--- src/rtl/reg_bus_bridge.sv ---
// UART-to-register-bus bridge: decodes 0x02 (write) / 0x01 (read) byte packets,
// drives a simple register port and returns an ack byte or the 4-byte read word.
module reg_bus_bridge #(
  parameter int TIMEOUT = 1000
) (
  input  logic        ipClk,
  input  logic        ipReset,
  input  logic [7:0]  ipRxData,
  input  logic        ipRxValid,
  output logic [7:0]  opTxData,
  output logic        opTxValid,
  input  logic        ipTxReady,
  output logic [7:0]  opAddress,
  output logic [31:0] opWrData,
  output logic        opWrEnable,
  input  logic [31:0] ipRdData,
  output logic [7:0]  opErrCount
);

  // Tx handshake: a byte moves when opTxValid && ipTxReady at a rising edge;
  // once raised, opTxValid and opTxData hold until that transfer happens.

  localparam int CW = (TIMEOUT > 2) ? $clog2(TIMEOUT) : 1;
  localparam logic [CW-1:0] TMO_LAST = CW'(TIMEOUT - 1);

  localparam logic [7:0] CMD_READ  = 8'h01;
  localparam logic [7:0] CMD_WRITE = 8'h02;
  localparam logic [7:0] ACK_BYTE  = 8'hA5;

  typedef enum logic [2:0] {
    S_IDLE,
    S_CMD_ADDR,
    S_WR_DATA,
    S_WR_STROBE,
    S_RD_WAIT,
    S_TX_SEND
  } state_t;

  state_t        state_q;
  logic          is_write_q;
  logic [1:0]    byte_idx_q;
  logic [1:0]    tx_last_q;
  logic          rd_cnt_q;
  logic [31:0]   shift_q;
  logic [CW-1:0] tmo_cnt_q;
  logic [7:0]    addr_q;
  logic [31:0]   wr_data_q;
  logic          wr_en_q;
  logic [7:0]    tx_data_q;
  logic          tx_valid_q;
  logic [7:0]    err_cnt_q;
  logic [7:0]    err_cnt_d;

  logic          in_rx_window;
  logic          tmo_hit;
  logic          err_event;

  always_comb begin
    in_rx_window = (state_q == S_CMD_ADDR) || (state_q == S_WR_DATA);
    tmo_hit      = in_rx_window && !ipRxValid && (tmo_cnt_q == TMO_LAST);
    err_event    = 1'b0;
    if (ipRxValid) begin
      case (state_q)
        S_IDLE:      err_event = (ipRxData != CMD_READ) && (ipRxData != CMD_WRITE);
        S_WR_STROBE,
        S_RD_WAIT,
        S_TX_SEND:   err_event = 1'b1;
        default:     err_event = 1'b0;
      endcase
    end
    // Any combination of sources in one cycle is a single increment.
    if (tmo_hit) begin
      err_event = 1'b1;
    end
    err_cnt_d = err_cnt_q;
    if (err_event && (err_cnt_q != 8'hFF)) begin
      err_cnt_d = err_cnt_q + 8'd1;
    end
  end

  always_ff @(posedge ipClk) begin
    if (ipReset) begin
      state_q    <= S_IDLE;
      is_write_q <= 1'b0;
      byte_idx_q <= 2'd0;
      tx_last_q  <= 2'd0;
      rd_cnt_q   <= 1'b0;
      shift_q    <= 32'd0;
      tmo_cnt_q  <= '0;
      addr_q     <= 8'd0;
      wr_data_q  <= 32'd0;
      wr_en_q    <= 1'b0;
      tx_data_q  <= 8'd0;
      tx_valid_q <= 1'b0;
      err_cnt_q  <= 8'd0;
    end else begin
      wr_en_q   <= 1'b0;
      err_cnt_q <= err_cnt_d;
      case (state_q)
        S_IDLE: begin
          if (ipRxValid && ((ipRxData == CMD_READ) || (ipRxData == CMD_WRITE))) begin
            is_write_q <= (ipRxData == CMD_WRITE);
            tmo_cnt_q  <= '0;
            state_q    <= S_CMD_ADDR;
          end
        end
        S_CMD_ADDR: begin
          if (ipRxValid) begin
            addr_q    <= ipRxData;
            tmo_cnt_q <= '0;
            if (is_write_q) begin
              byte_idx_q <= 2'd0;
              state_q    <= S_WR_DATA;
            end else begin
              rd_cnt_q <= 1'b0;
              state_q  <= S_RD_WAIT;
            end
          end else if (tmo_hit) begin
            state_q <= S_IDLE;
          end else begin
            tmo_cnt_q <= tmo_cnt_q + CW'(1);
          end
        end
        S_WR_DATA: begin
          if (ipRxValid) begin
            wr_data_q[{byte_idx_q, 3'b000} +: 8] <= ipRxData;
            tmo_cnt_q <= '0;
            if (byte_idx_q == 2'd3) begin
              wr_en_q <= 1'b1;
              state_q <= S_WR_STROBE;
            end else begin
              byte_idx_q <= byte_idx_q + 2'd1;
            end
          end else if (tmo_hit) begin
            state_q <= S_IDLE;
          end else begin
            tmo_cnt_q <= tmo_cnt_q + CW'(1);
          end
        end
        S_WR_STROBE: begin
          tx_data_q  <= ACK_BYTE;
          tx_valid_q <= 1'b1;
          byte_idx_q <= 2'd0;
          tx_last_q  <= 2'd0;
          state_q    <= S_TX_SEND;
        end
        S_RD_WAIT: begin
          // Second cycle: the register block has had a full cycle to settle.
          if (rd_cnt_q) begin
            shift_q    <= ipRdData;
            tx_data_q  <= ipRdData[7:0];
            tx_valid_q <= 1'b1;
            byte_idx_q <= 2'd0;
            tx_last_q  <= 2'd3;
            state_q    <= S_TX_SEND;
          end else begin
            rd_cnt_q <= 1'b1;
          end
        end
        S_TX_SEND: begin
          if (tx_valid_q && ipTxReady) begin
            if (byte_idx_q == tx_last_q) begin
              tx_valid_q <= 1'b0;
              state_q    <= S_IDLE;
            end else begin
              byte_idx_q <= byte_idx_q + 2'd1;
              tx_data_q  <= shift_q[15:8];
              shift_q    <= {8'd0, shift_q[31:8]};
            end
          end
        end
        default: begin
          state_q <= S_IDLE;
        end
      endcase
    end
  end

  assign opTxData   = tx_data_q;
  assign opTxValid  = tx_valid_q;
  assign opAddress  = addr_q;
  assign opWrData   = wr_data_q;
  assign opWrEnable = wr_en_q;
  assign opErrCount = err_cnt_q;

endmodule

--- config.mk ---
export PLATFORM = ihp-sg13g2
export DESIGN_NAME = reg_bus_bridge
export DESIGN_NICKNAME = d
export VERILOG_FILES = /design/src/rtl/reg_bus_bridge.sv
export SDC_FILE = /design/constraint.sdc
export NUM_CORES = 1
export LEC_CHECK = 0
export BUFFER_PORTS_ARGS = -buffer_cell sg13g2_buf_2
export CELL_PAD_IN_SITES_DETAIL_PLACEMENT = 1
export CELL_PAD_IN_SITES_GLOBAL_PLACEMENT = 1
export CORE_MARGIN = 25
export CORE_UTILIZATION = 35
export DETAILED_ROUTE_END_ITERATION = 8
export PLACE_DENSITY = 0.74
export SKIP_CTS_REPAIR_TIMING = 1
export SYNTH_ARGS = -nofsm -noshare
export SYNTH_HDL_FRONTEND = slang
export SYNTH_SLANG_ARGS = --single-unit
--- constraint.sdc ---
create_clock -name ipClk -period 1.3 [get_ports ipClk]
set_input_delay 0.26 -clock ipClk [delete_from_list [all_inputs] [get_ports ipClk]]
set_output_delay 0.26 -clock ipClk [all_outputs]
set_load 0.005 [all_outputs]
==> qor.csv, run 1 <==
stage;metric;value;unit
pwr;VDD IR max;16.05;mV
pwr;Pleak;862.3;nW
detailed_routing;Routed WL per cell;26.56;um
detailed_routing;initial DRC count;257;
place;port buffer count;101;
critical_path;CP Data Required Time;1.46;ns
pwr;switch share;21.41;%
sta;Fin. Hold Viols;0;
die;# IOs;102;
job;MaxCap Viol Count;0;
critical_path;crit end category;flip-flop;
sta;worst hold margin;0.1549;ns
worst_hold_path;Hold Path Class;in -> reg;
synth;#FFs+latches synth;100;
critical_path;RR Endpoint;state_q[1];
critical_path;Largest stage delay, worst path;0.24;ns
critical_path;Worst R2R Path Depth;7;
die;core area;0.02676;sq mm
clock_network;Clock Tree Root;buf_8;
sta;max-fanout violation count;1;
grt;Tot GR Track Use;6.866;%
worst_hold_path;hold_sp;ipRdData[31];
die;die span in x;215.5;um
grt;initial antenna violation count;0;
grt;first-pass GRT wire length;36270;um
sta;Setup Skew;0.004745;ns
die;die area;0.04645;sq mm
critical_path;flop2flop setup slack;0.05;ns
layout;fillcell total;1900;
worst_hold_path;Worst Hold End;shift_q[31];
critical_path;critical path's slowest cell;dfrbpq_1;
clock_network;CTS tree;built;
sta;RSZ-0062 raised after global routing;yes;
grt;vias in the first global route;5322;
detailed_routing;Metal4 wire length;333;um
sta;slew margin rel.;90.07;%
die;number of tapcells;0;
layout;share of cells above drive strength 1;19.39;%
pwr;Net Switching;1.917;mW
sta;worst slew pin tran;0.2491;ns
detailed_routing;antenna-violating nets left;0;
die;Rows;43;
outcome;failing checks;fanout limit;
critical_path;Critical Path AT;1.42;ns
synth;synth warn;1;
detailed_routing;via count;4900;
synth;Most used DFF post-synth;dfrbpq_1;
sta;final worst-path cycle share;96.37;%
pwr;clock share of power;31.5;%
sta;fmax;798.2;MHz
sta;Final min period;1.253;ns
clock_network;# clock sinks;100;
layout;Layout Nets;921;
clock_network;worst-skew pair later-pin latency;0.30;ns
sta;Final Setup Violations;0;
pwr;pwr dens;714.7;mW/mm^2
clock_network;CTS buffer count;17;
pwr;Int Pwr;7.036;mW
synth;Syn Std Cell Area;0.009589;sq mm
worst_hold_path;Hold Crit Depth;3;
outcome;outcome;complete, but fails checks;
die;chip height;215.5;um
clock_network;clk slew on worst S/H paths;0.03;ns
detailed_routing;DRC viols;0;
layout;antenna cells;0;
place;DP HPWL;18670;um
pwr;sequential share of power;49.9;%
detailed_routing;First-pass DRT Iterations;4;
pwr;combinational group share of total power;18.6;%
detailed_routing;routed wl Metal3;9404;um
grt;largest net degree at the start of global routing;17;
detailed_routing;vias per cell;5.524;
detailed_routing;final WL;23560;um
pwr;total power;8.954;mW
synth;share of the yosys chip area belonging to registers;51.09;%
detailed_routing;Metal2 WL;13820;um
critical_path;reg2reg start;state_q[2];
critical_path;CP Launch Type;flip-flop;
critical_path;CP max FO;5;
die;Initial Util;35.83;%
clock_network;Clock Tree Buf Depth;2;
critical_path;Setup Crit Path Kind;reg -> reg;
synth;Synth cell types;34;
synth;syn_area_per_cell;16.20;sq um
sta;Slew Limit Fails;0;
layout;P&R area growth vs syn;30.65;%
critical_path;CP cell instances;buf_2, nand2b_2, nor2_2, o21ai_1, buf_1, and3_1, a221oi_1;
place;Placer Congestion;0.5235;
clock_network;# H-tree levels;4;
grt;gr ovfl total;0;
synth;Synth Instances;592;
[through the flow]
step,worst slack [ns],utilization (%),instances,cell area (sq um),TNS (ns)
5_1_grt,-0.05089,46.82,887,12530,-0.2372
4_1_cts,-0.04089,45.93,870,12290,-0.1208
3_5_place_dp,-0.1186,42.88,841,11480,-1.428
6_report,0.04724,46.82,887,12530,0
3_3_place_gp,-0.06649,42.88,841,11480,-0.7860
2_1_floorplan,0.1105,-,691,10310,0
[power by group through the flow]
stage / registers (mW) / logic, mW / clock network (mW)
6_report: 4.47 / 1.67 / 2.82
4_1_cts: 4.47 / 1.48 / 2.87
3_5_place_dp: 4.51 / 1.46 / 0
5_1_grt: 4.48 / 1.84 / 2.99
3_3_place_gp: 4.50 / 1.41 / 0
2_1_floorplan: 4.49 / 1.04 / 0
[cell usage in the layout (no fill, tap or decap), types with 29 or more instances in the layout]
master / Yosys / final
nand2_1: 95 / 95
a21oi_1: 68 / 67
buf_1: 20 / 76
dfrbpq_1: 100 / 98
mux2_1: 29 / 29
o21ai_1: 30 / 30
buf_2: 9 / 126
nor2_1: 64 / 62
nor3_1: 32 / 32
inv_1: 17 / 29
tiehi: 1 / 100
[worst max-delay path, delay by kind of cell (launching register included)]
family	cells	cell delay [ns]
DFF	1	0.24
AOI/OAI and AO/OA	2	0.28
and+or+nand+nor	3	0.33
buffers and inverters	2	0.26
[layer usage]
layer | track usage [%] | vias up | share of wire, %
Metal1 | - | 2584 | -
Metal2 | 18.20 | 2262 | 59
Metal3 | 10.14 | 54 | 40
Metal4 | 0 | 0 | 1.4
Metal5 | 0 | - | 0
[cell usage after synthesis (all sizes together), types with 2 or more instances]
cell type	number	share of area, %
a21o	7	0.93
a21oi	68	6.4
a221oi	11	1.7
a22oi	10	1.1
and2	10	0.95
and3	4	0.53
buf	44	5.0
dfrbpq	100	51
inv	18	1.0
mux2	29	5.5
nand2	97	7.4
nand2b	7	0.72
nand3	13	1.2
nand3b	2	0.26
nand4	13	1.5
nor2	67	5.2
nor2b	14	1.3
nor3	34	3.4
nor4	3	0.68
o21ai	30	2.8
or2	6	0.57
[registers in the layout, indices dropped and copies added (netlist names)]
name and flops:
state_q 3, byte_idx_q 2, opAddress 8, opWrData 32, opTxValid 1, rd_cnt_q 1
tx_last_q 1, opErrCount 8, opWrEnable 1, is_write_q 1, opTxData 8, tmo_cnt_q 10
shift_q 24
[kinds of logic after synthesis]
kind of cell              count (synthesis)  synth area share, %
and+or+nand+nor                         272                23.99
muxes                                    29                5.487
buffers and inverters                    62                6.055
other                                     1              0.07569
xor gates and xnor gates                  2               0.3028
AOI/OAI and AO/OA                       126                13.00
DFF                                     100                51.09
[area by class of cell]
type / instances / area [sq um] / area share (%)
Clock buffer: 17 / 749.3 / 5.981
Clock inverter: 12 / 65.32 / 0.5214
Multi-Input combinational cell: 429 / 4124 / 32.92
Inverter: 18 / 99.79 / 0.7965
Sequential cell: 100 / 4903 / 39.13
Timing Repair Buffer: 211 / 1862 / 14.86
Tie cell: 100 / 725.8 / 5.793
[worst max-delay path by stage]
stage,from,end,cells past startpoint
2_1_floorplan,ipRxValid,opErrCount[6],7
3_3_place_gp,ipRxData[2],opErrCount[5],9
3_5_place_dp,ipRxData[2],opErrCount[5],9
4_1_cts,state_q[0],state_q[1],6
5_1_grt,tmo_cnt_q[2],opErrCount[6],6
6_report,state_q[2],state_q[1],7
Note: power is estimated with default switching activity, not from simulation.
==> run 2, diff against run 1 <==
--- a/config.mk
+++ b/config.mk
@@ -8,10 +8,9 @@
 export BUFFER_PORTS_ARGS = -buffer_cell sg13g2_buf_2
 export CELL_PAD_IN_SITES_DETAIL_PLACEMENT = 1
 export CELL_PAD_IN_SITES_GLOBAL_PLACEMENT = 1
-export CORE_MARGIN = 25
-export CORE_UTILIZATION = 35
+export CORE_UTILIZATION = 40
 export DETAILED_ROUTE_END_ITERATION = 8
-export PLACE_DENSITY = 0.74
+export PLACE_DENSITY = 0.82
 export SKIP_CTS_REPAIR_TIMING = 1
 export SYNTH_ARGS = -nofsm -noshare
 export SYNTH_HDL_FRONTEND = slang
==> run 2 against run 1 <==
  * The run still ends with fanout limit unresolved
  * Routed wire length is 5.5% lower
  * Clock-buffer cell count unchanged
  * Hold slack better by 0.0052 ns
  * Core utilization up 6.6 points
  * Global-route usage rose by 1.4 points
  * Combinational power down 9.6%
  * Via count is essentially flat
  * Critical path depth down 1
  * Register-to-register slack is essentially flat
  * Largest power group unchanged
==> qor.csv, run 2 (same netlist as run 1, synthesis figures left out) <==
stage;metric;value;unit;change
place;dpl ws;-0.1630;ns;-0.04437 ns
critical_path;Crit path buffers/inverters;1;;-1
detailed_routing;Metal2 WL;12900;um;-6.7%
detailed_routing;final WL;22260;um;-5.5%
sta;Final Setup Violations;0;;unchanged
sta;max-fanout violation count;1;;unchanged
layout;share of cells above drive strength 1;19.12;%;-0.27 points
critical_path;CP Data Required Time;1.43;ns;-0.03 ns
detailed_routing;routed wl Metal3;8911;um;-5.2%
critical_path;Largest stage delay, worst path;0.23;ns;about the same
detailed_routing;vias per cell;5.544;;+0.36%
sta;Final min period;1.251;ns;-0.001834 ns
grt;largest net degree at the start of global routing;17;;unchanged
sta;slew margin rel.;88.96;%;-1.1 points
grt;vias in the first global route;5169;;-2.9%
sta;Setup Skew;0.004531;ns;-0.0002145 ns
critical_path;Critical Path AT;1.38;ns;-0.04 ns
clock_network;# clock sinks;100;;unchanged
layout;Layout Nets;918;;-0.33%
die;Rows;40;;-7.0%
layout;number of flip-flops under the largest register name;32;;unchanged
grt;first-pass GRT wire length;34340;um;-5.3%
outcome;failing checks;fanout limit;;
critical_path;crit end category;flip-flop;;
pwr;total power;8.807;mW;-1.6%
detailed_routing;via count;4901;;+0.020%
die;core area;0.02337;sq mm;-13%
grt;gr ovfl total;0;;unchanged
detailed_routing;Metal4 wire length;449;um;+35%
place;Placer Congestion;0.5258;;+0.44%
layout;fillcell total;1646;;-13%
die;chip height;189.8;um;-12%
die;die span in x;189.8;um;-12%
detailed_routing;DRC viols;0;;unchanged
job;MaxCap Viol Count;0;;unchanged
clock_network;Clock Tree Root;buf_8;;
detailed_routing;Routed WL per cell;25.18;um;-5.2%
critical_path;CP Launch Type;flip-flop;;
grt;grt Metal2 use;22.17;%;+4.0 points
die;number of tapcells;0;;unchanged
detailed_routing;First-pass DRT Iterations;4;;unchanged
sta;worst hold margin;0.1601;ns;+0.005207 ns
sta;fmax;799.4;MHz;+0.15%
clock_network;Clock Tree Buf Depth;2;;unchanged
critical_path;critical path's top delay family;compound AO/OA/AOI/OAI gates;;
sta;final worst slack;0.04908;ns;+0.001834 ns
layout;commonest non-fill, non-tap cell in the layout;buf_2;;
layout;most frequent cells in the layout;buf_2 (120), tiehi (100), dfrbpq_1 (96), nand2_1 (94), buf_1 (79);;
critical_path;Setup Crit Path Kind;reg -> reg;;
die;Initial Util;41.03;%;+5.2 points
detailed_routing;initial DRC count;312;;+21%
grt;GR Layer Usage Metal4;0.1112;%;+0.11 points
place;port buffer count;101;;unchanged
pwr;VDD IR max;36.08;mV;+120%
sta;worst slew pin tran;0.2768;ns;+0.02769 ns
worst_hold_path;Hold Path Class;in -> reg;;
grt;initial antenna violation count;0;;unchanged
grt;grt Metal3 use;11.84;%;+1.7 points
outcome;outcome;complete, but fails checks;;
layout;antenna cells;0;;unchanged
layout;P&R area growth vs syn;30.12;%;
critical_path;critical path's slowest cell;a221oi_1;;
clock_network;clk slew on worst S/H paths;0.03;ns;about the same
place;DP HPWL;17320;um;-7.2%
die;die area;0.03604;sq mm;-22%
die;# IOs;102;;unchanged
critical_path;CP max FO;8;;+3
critical_path;CP cell instances;buf_2, nand2b_2, nor2_1, o21ai_1, nand4_1, a221oi_1;;
grt;Tot GR Track Use;8.240;%;+1.4 points
pwr;Pleak;649.6;nW;-25%
sta;final worst-path cycle share;96.22;%;-0.14 points
pwr;pwr dens;705.8;mW/mm^2;-1.2%
sta;Slew Limit Fails;0;;unchanged
clock_network;CTS tree;built;;
clock_network;# H-tree levels;4;;unchanged
detailed_routing;antenna-violating nets left;0;;unchanged
grt;gr busiest metal;Metal2;;
sta;RSZ-0062 raised after global routing;yes;;
clock_network;CTS buffer count;17;;unchanged
clock_network;worst-skew pair later-pin latency;0.30;ns;about the same
sta;Fin. Hold Viols;0;;unchanged
==> run 2: power by group <==
part / internal [mW] / switching (mW)
clock network: 1.87 / 0.944
logic: 0.664 / 0.848
registers: 4.39 / 0.0896
==> run 2: final timing paths <==
path | start | to | slack [ns] | cells past startpoint
setup reg to reg | state_q[0] | state_q[1] | 0.05 | 6
hold reg to reg | opWrData[29] | opWrData[29] | 0.29 | 2
setup / recovery | state_q[0] | state_q[1] | 0.05 | 6
hold / removal | ipRdData[26] | shift_q[26] | 0.16 | 3
==> run 2: per-layer routing <==
layer / share of wire [%] / up-vias
Metal1: - / 2578
Metal2: 58 / 2242
Metal3: 40 / 81
Metal4: 2.0 / 0
Metal5: 0 / -
==> run 2: final cells by class <==
cell class / instances / area [sq um] / share of cell area, %
inverter: 18 / 99.79 / 0.7998
timing repair buffer: 208 / 1802 / 14.44
clock inverter: 12 / 65.32 / 0.5235
clock buffer: 17 / 749.3 / 6.006
sequential: 100 / 4906 / 39.32
tie: 100 / 725.8 / 5.817
multi-input combinational: 429 / 4130 / 33.10
==> run 2: metrics by stage <==
step / TNS, ns / area (sq um) / cells / utilization [%]
floorplan: 0 / 10310 / 691 / -
finish: 0 / 12480 / 884 / 53.39
CTS: -0.09920 / 12300 / 870 / 52.64
global placement: -0.7246 / 11490 / 841 / 49.15
detailed placement: -1.879 / 11490 / 841 / 49.15
global route: -0.1456 / 12480 / 884 / 53.39
==> run 2: worst reg2reg max path, stage delays in order (launching register included) <==
cell and delay, ns:
dfrbpq_1 0.20, buf_2 0.14, nand2b_2 0.14, nor2_1 0.07, o21ai_1 0.15, nand4_1 0.16, a221oi_1 0.23
==> run 3, diff against run 2 <==
--- a/config.mk
+++ b/config.mk
@@ -8,9 +8,9 @@
 export BUFFER_PORTS_ARGS = -buffer_cell sg13g2_buf_2
 export CELL_PAD_IN_SITES_DETAIL_PLACEMENT = 1
 export CELL_PAD_IN_SITES_GLOBAL_PLACEMENT = 1
-export CORE_UTILIZATION = 40
+export CORE_UTILIZATION = 24
 export DETAILED_ROUTE_END_ITERATION = 8
-export PLACE_DENSITY = 0.82
+export PLACE_DENSITY = 0.55
 export SKIP_CTS_REPAIR_TIMING = 1
 export SYNTH_ARGS = -nofsm -noshare
 export SYNTH_HDL_FRONTEND = slang
==> run 3 against run 2 <==
  * The run still ends with fanout limit unresolved
  * Fmax grew 0.28%
  * Highest routed layer unchanged
  * Clock-buffer cell count is the same
  * Via count shrank 2.8%
  * Core utilization shrank 21 points
  * Clock power grew 1%
  * Register-to-register slack is essentially flat
  * Critical path depth is the same
==> qor.csv, run 3 (same netlist as run 1, synthesis figures left out) <==
stage;metric;value;unit;change
outcome;outcome;complete, but fails checks;;
outcome;failing checks;fanout limit;;
layout;share of cells above drive strength 1;20.77;%;+1.7 points
die;chip height;234.9;um;+24%
grt;vias in the first global route;5296;;+2.5%
sta;RSZ-0062 raised after global routing;yes;;
die;# IOs;102;;unchanged
sta;Slew Limit Fails;0;;unchanged
sta;fmax;801.6;MHz;+0.28%
detailed_routing;final WL;22950;um;+3.1%
detailed_routing;vias per cell;5.263;;-5.1%
clock_network;CTS buffer count;17;;unchanged
detailed_routing;Routed WL per cell;25.36;um;+0.71%
die;die span in x;234.9;um;+24%
detailed_routing;via count;4763;;-2.8%
layout;commonest non-fill, non-tap cell in the layout;buf_2;;
clock_network;Clock Tree Root;buf_8;;
critical_path;critical path's slowest cell;nor4_2;;
grt;first-pass GRT wire length;35360;um;+3.0%
die;Rows;52;;+30%
critical_path;CP Launch Type;flip-flop;;
worst_hold_path;Hold Path Class;in -> reg;;
place;Inst Count DP;864;;+2.7%
critical_path;CP Data Required Time;1.45;ns;+0.02 ns
grt;gr busiest metal;Metal2;;
job;MaxCap Viol Count;0;;unchanged
grt;initial antenna violation count;0;;unchanged
grt;Tot GR Track Use;5.625;%;-2.6 points
die;number of tapcells;0;;unchanged
critical_path;Setup Crit Path Kind;reg -> reg;;
sta;Final Setup Violations;0;;unchanged
grt;grt Metal3 use;9.366;%;-2.5 points
pwr;Pleak;1629;nW;+150%
layout;P&R area growth vs syn;33.40;%;
clock_network;# clock sinks;100;;unchanged
grt;largest net degree at the start of global routing;17;;unchanged
clock_network;Clock Tree Buf Depth;2;;unchanged
detailed_routing;initial DRC count;169;;-46%
critical_path;CP cell instances;nand3_1, nor4_2, a22oi_1, buf_8, a21o_1, a221oi_1;;
layout;number of flip-flops under the largest register name;32;;unchanged
grt;gr ovfl total;0;;unchanged
clock_network;clk slew on worst S/H paths;0.03;ns;about the same
sta;worst hold margin;0.1556;ns;-0.004438 ns
sta;slew margin rel.;90.86;%;+1.9 points
critical_path;crit end category;flip-flop;;
place;Placer Congestion;0.4831;;-8.1%
place;port buffer count;101;;unchanged
critical_path;critical path's top delay family;compound AO/OA/AOI/OAI gates;;
sta;Setup Skew;0.002680;ns;-0.001851 ns
layout;Layout Nets;939;;+2.3%
detailed_routing;DRC viols;0;;unchanged
clock_network;CTS tree;built;;
die;die area;0.05517;sq mm;+53%
layout;most frequent cells in the layout;buf_2 (123), tiehi (100), dfrbpq_1 (94), nand2_1 (93), buf_1 (88);;
grt;grt Metal2 use;13.52;%;-8.6 points
sta;final worst-path cycle share;95.96;%;-0.27 points
sta;max-fanout violation count;1;;unchanged
critical_path;CP max FO;8;;unchanged
layout;final std cells w/o fill;905;;+2.4%
die;core area;0.03915;sq mm;+68%
detailed_routing;First-pass DRT Iterations;4;;unchanged
sta;setup TNS;0;ns;unchanged
clock_network;worst-skew pair later-pin latency;0.30;ns;about the same
sta;Fin. Hold Viols;0;;unchanged
clock_network;# H-tree levels;4;;unchanged
detailed_routing;antenna-violating nets left;0;;unchanged
critical_path;Critical Path AT;1.40;ns;+0.02 ns
sta;worst slew pin tran;0.2292;ns;-0.04752 ns
layout;fillcell total;2875;;+75%
grt;GR Layer Usage Metal4;0;%;-0.11 points
critical_path;Largest stage delay, worst path;0.20;ns;-0.03 ns
place;DP HPWL;18260;um;+5.4%
critical_path;Crit path buffers/inverters;1;;unchanged
pwr;VDD IR max;10.29;mV;-71%
layout;Core Util, Final;32.67;%;-21 points
layout;antenna cells;0;;unchanged
pwr;pwr dens;705.7;mW/mm^2;about the same
sta;Final min period;1.247;ns;-0.003452 ns
die;Initial Util;24.49;%;-17 points
## run 3: cell types whose count changed in the layout (fill, tap and decap cells not counted), sizes merged
| cell | previous run | this run |
|---|---|---|
| buf | 225 | 246 |
## run 3: path summary, 6_finish.rpt
| kind | slack [ns] | cells after the start | to | startpoint |
|---|---|---|---|---|
| min reg2reg | 0.29 | 2 | opAddress[7] | opAddress[7] |
| max | 0.05 | 6 | opErrCount[6] | tmo_cnt_q[0] |
| max reg2reg | 0.05 | 6 | opErrCount[6] | tmo_cnt_q[0] |
| min | 0.16 | 3 | shift_q[25] | ipRdData[25] |
## run 3: area by class of cell
class	count	area, sq um	area share, %
flip-flops and latches	100	4910	38.38
multi-input cells	429	4153	32.47
tie cells	100	725.8	5.674
inverters	18	99.79	0.7801
clock buffers	17	749.3	5.858
repair buffers	229	2088	16.33
clock inverters	12	65.32	0.5106
## run 3: where the power goes
group	internal (mW)	switching [mW]
Combinational	0.815	0.899
Clock	1.87	0.976
Sequential	4.40	0.0684
## run 3: worst reg2reg max path, delay by kind of cell (launching register included)
family,cells,stage delay (ns)
DFF,1,0.19
AOI/OAI and AO/OA,3,0.44
buffers and inverters,1,0.13
and+or+nand+nor,2,0.33
## run 3: per-layer routing
metal	up-vias	wire (um)	part of all wire (%)
Metal5	-	0	0
Metal1	2622	-	-
Metal3	16	10330	45
Metal4	0	55	0.24
Metal2	2125	12570	55
## run 3: metrics by stage
step                cell area, sq um  power (mW)  setup slack [ns]
finish                         12790       9.026           0.05253
global route                   12790       9.444          -0.05654
CTS                            12590       9.027         -0.008042
detailed placement             11780       6.128           -0.1923
global placement               11780       6.124           -0.1801
floorplan                      10310       5.522            0.1105
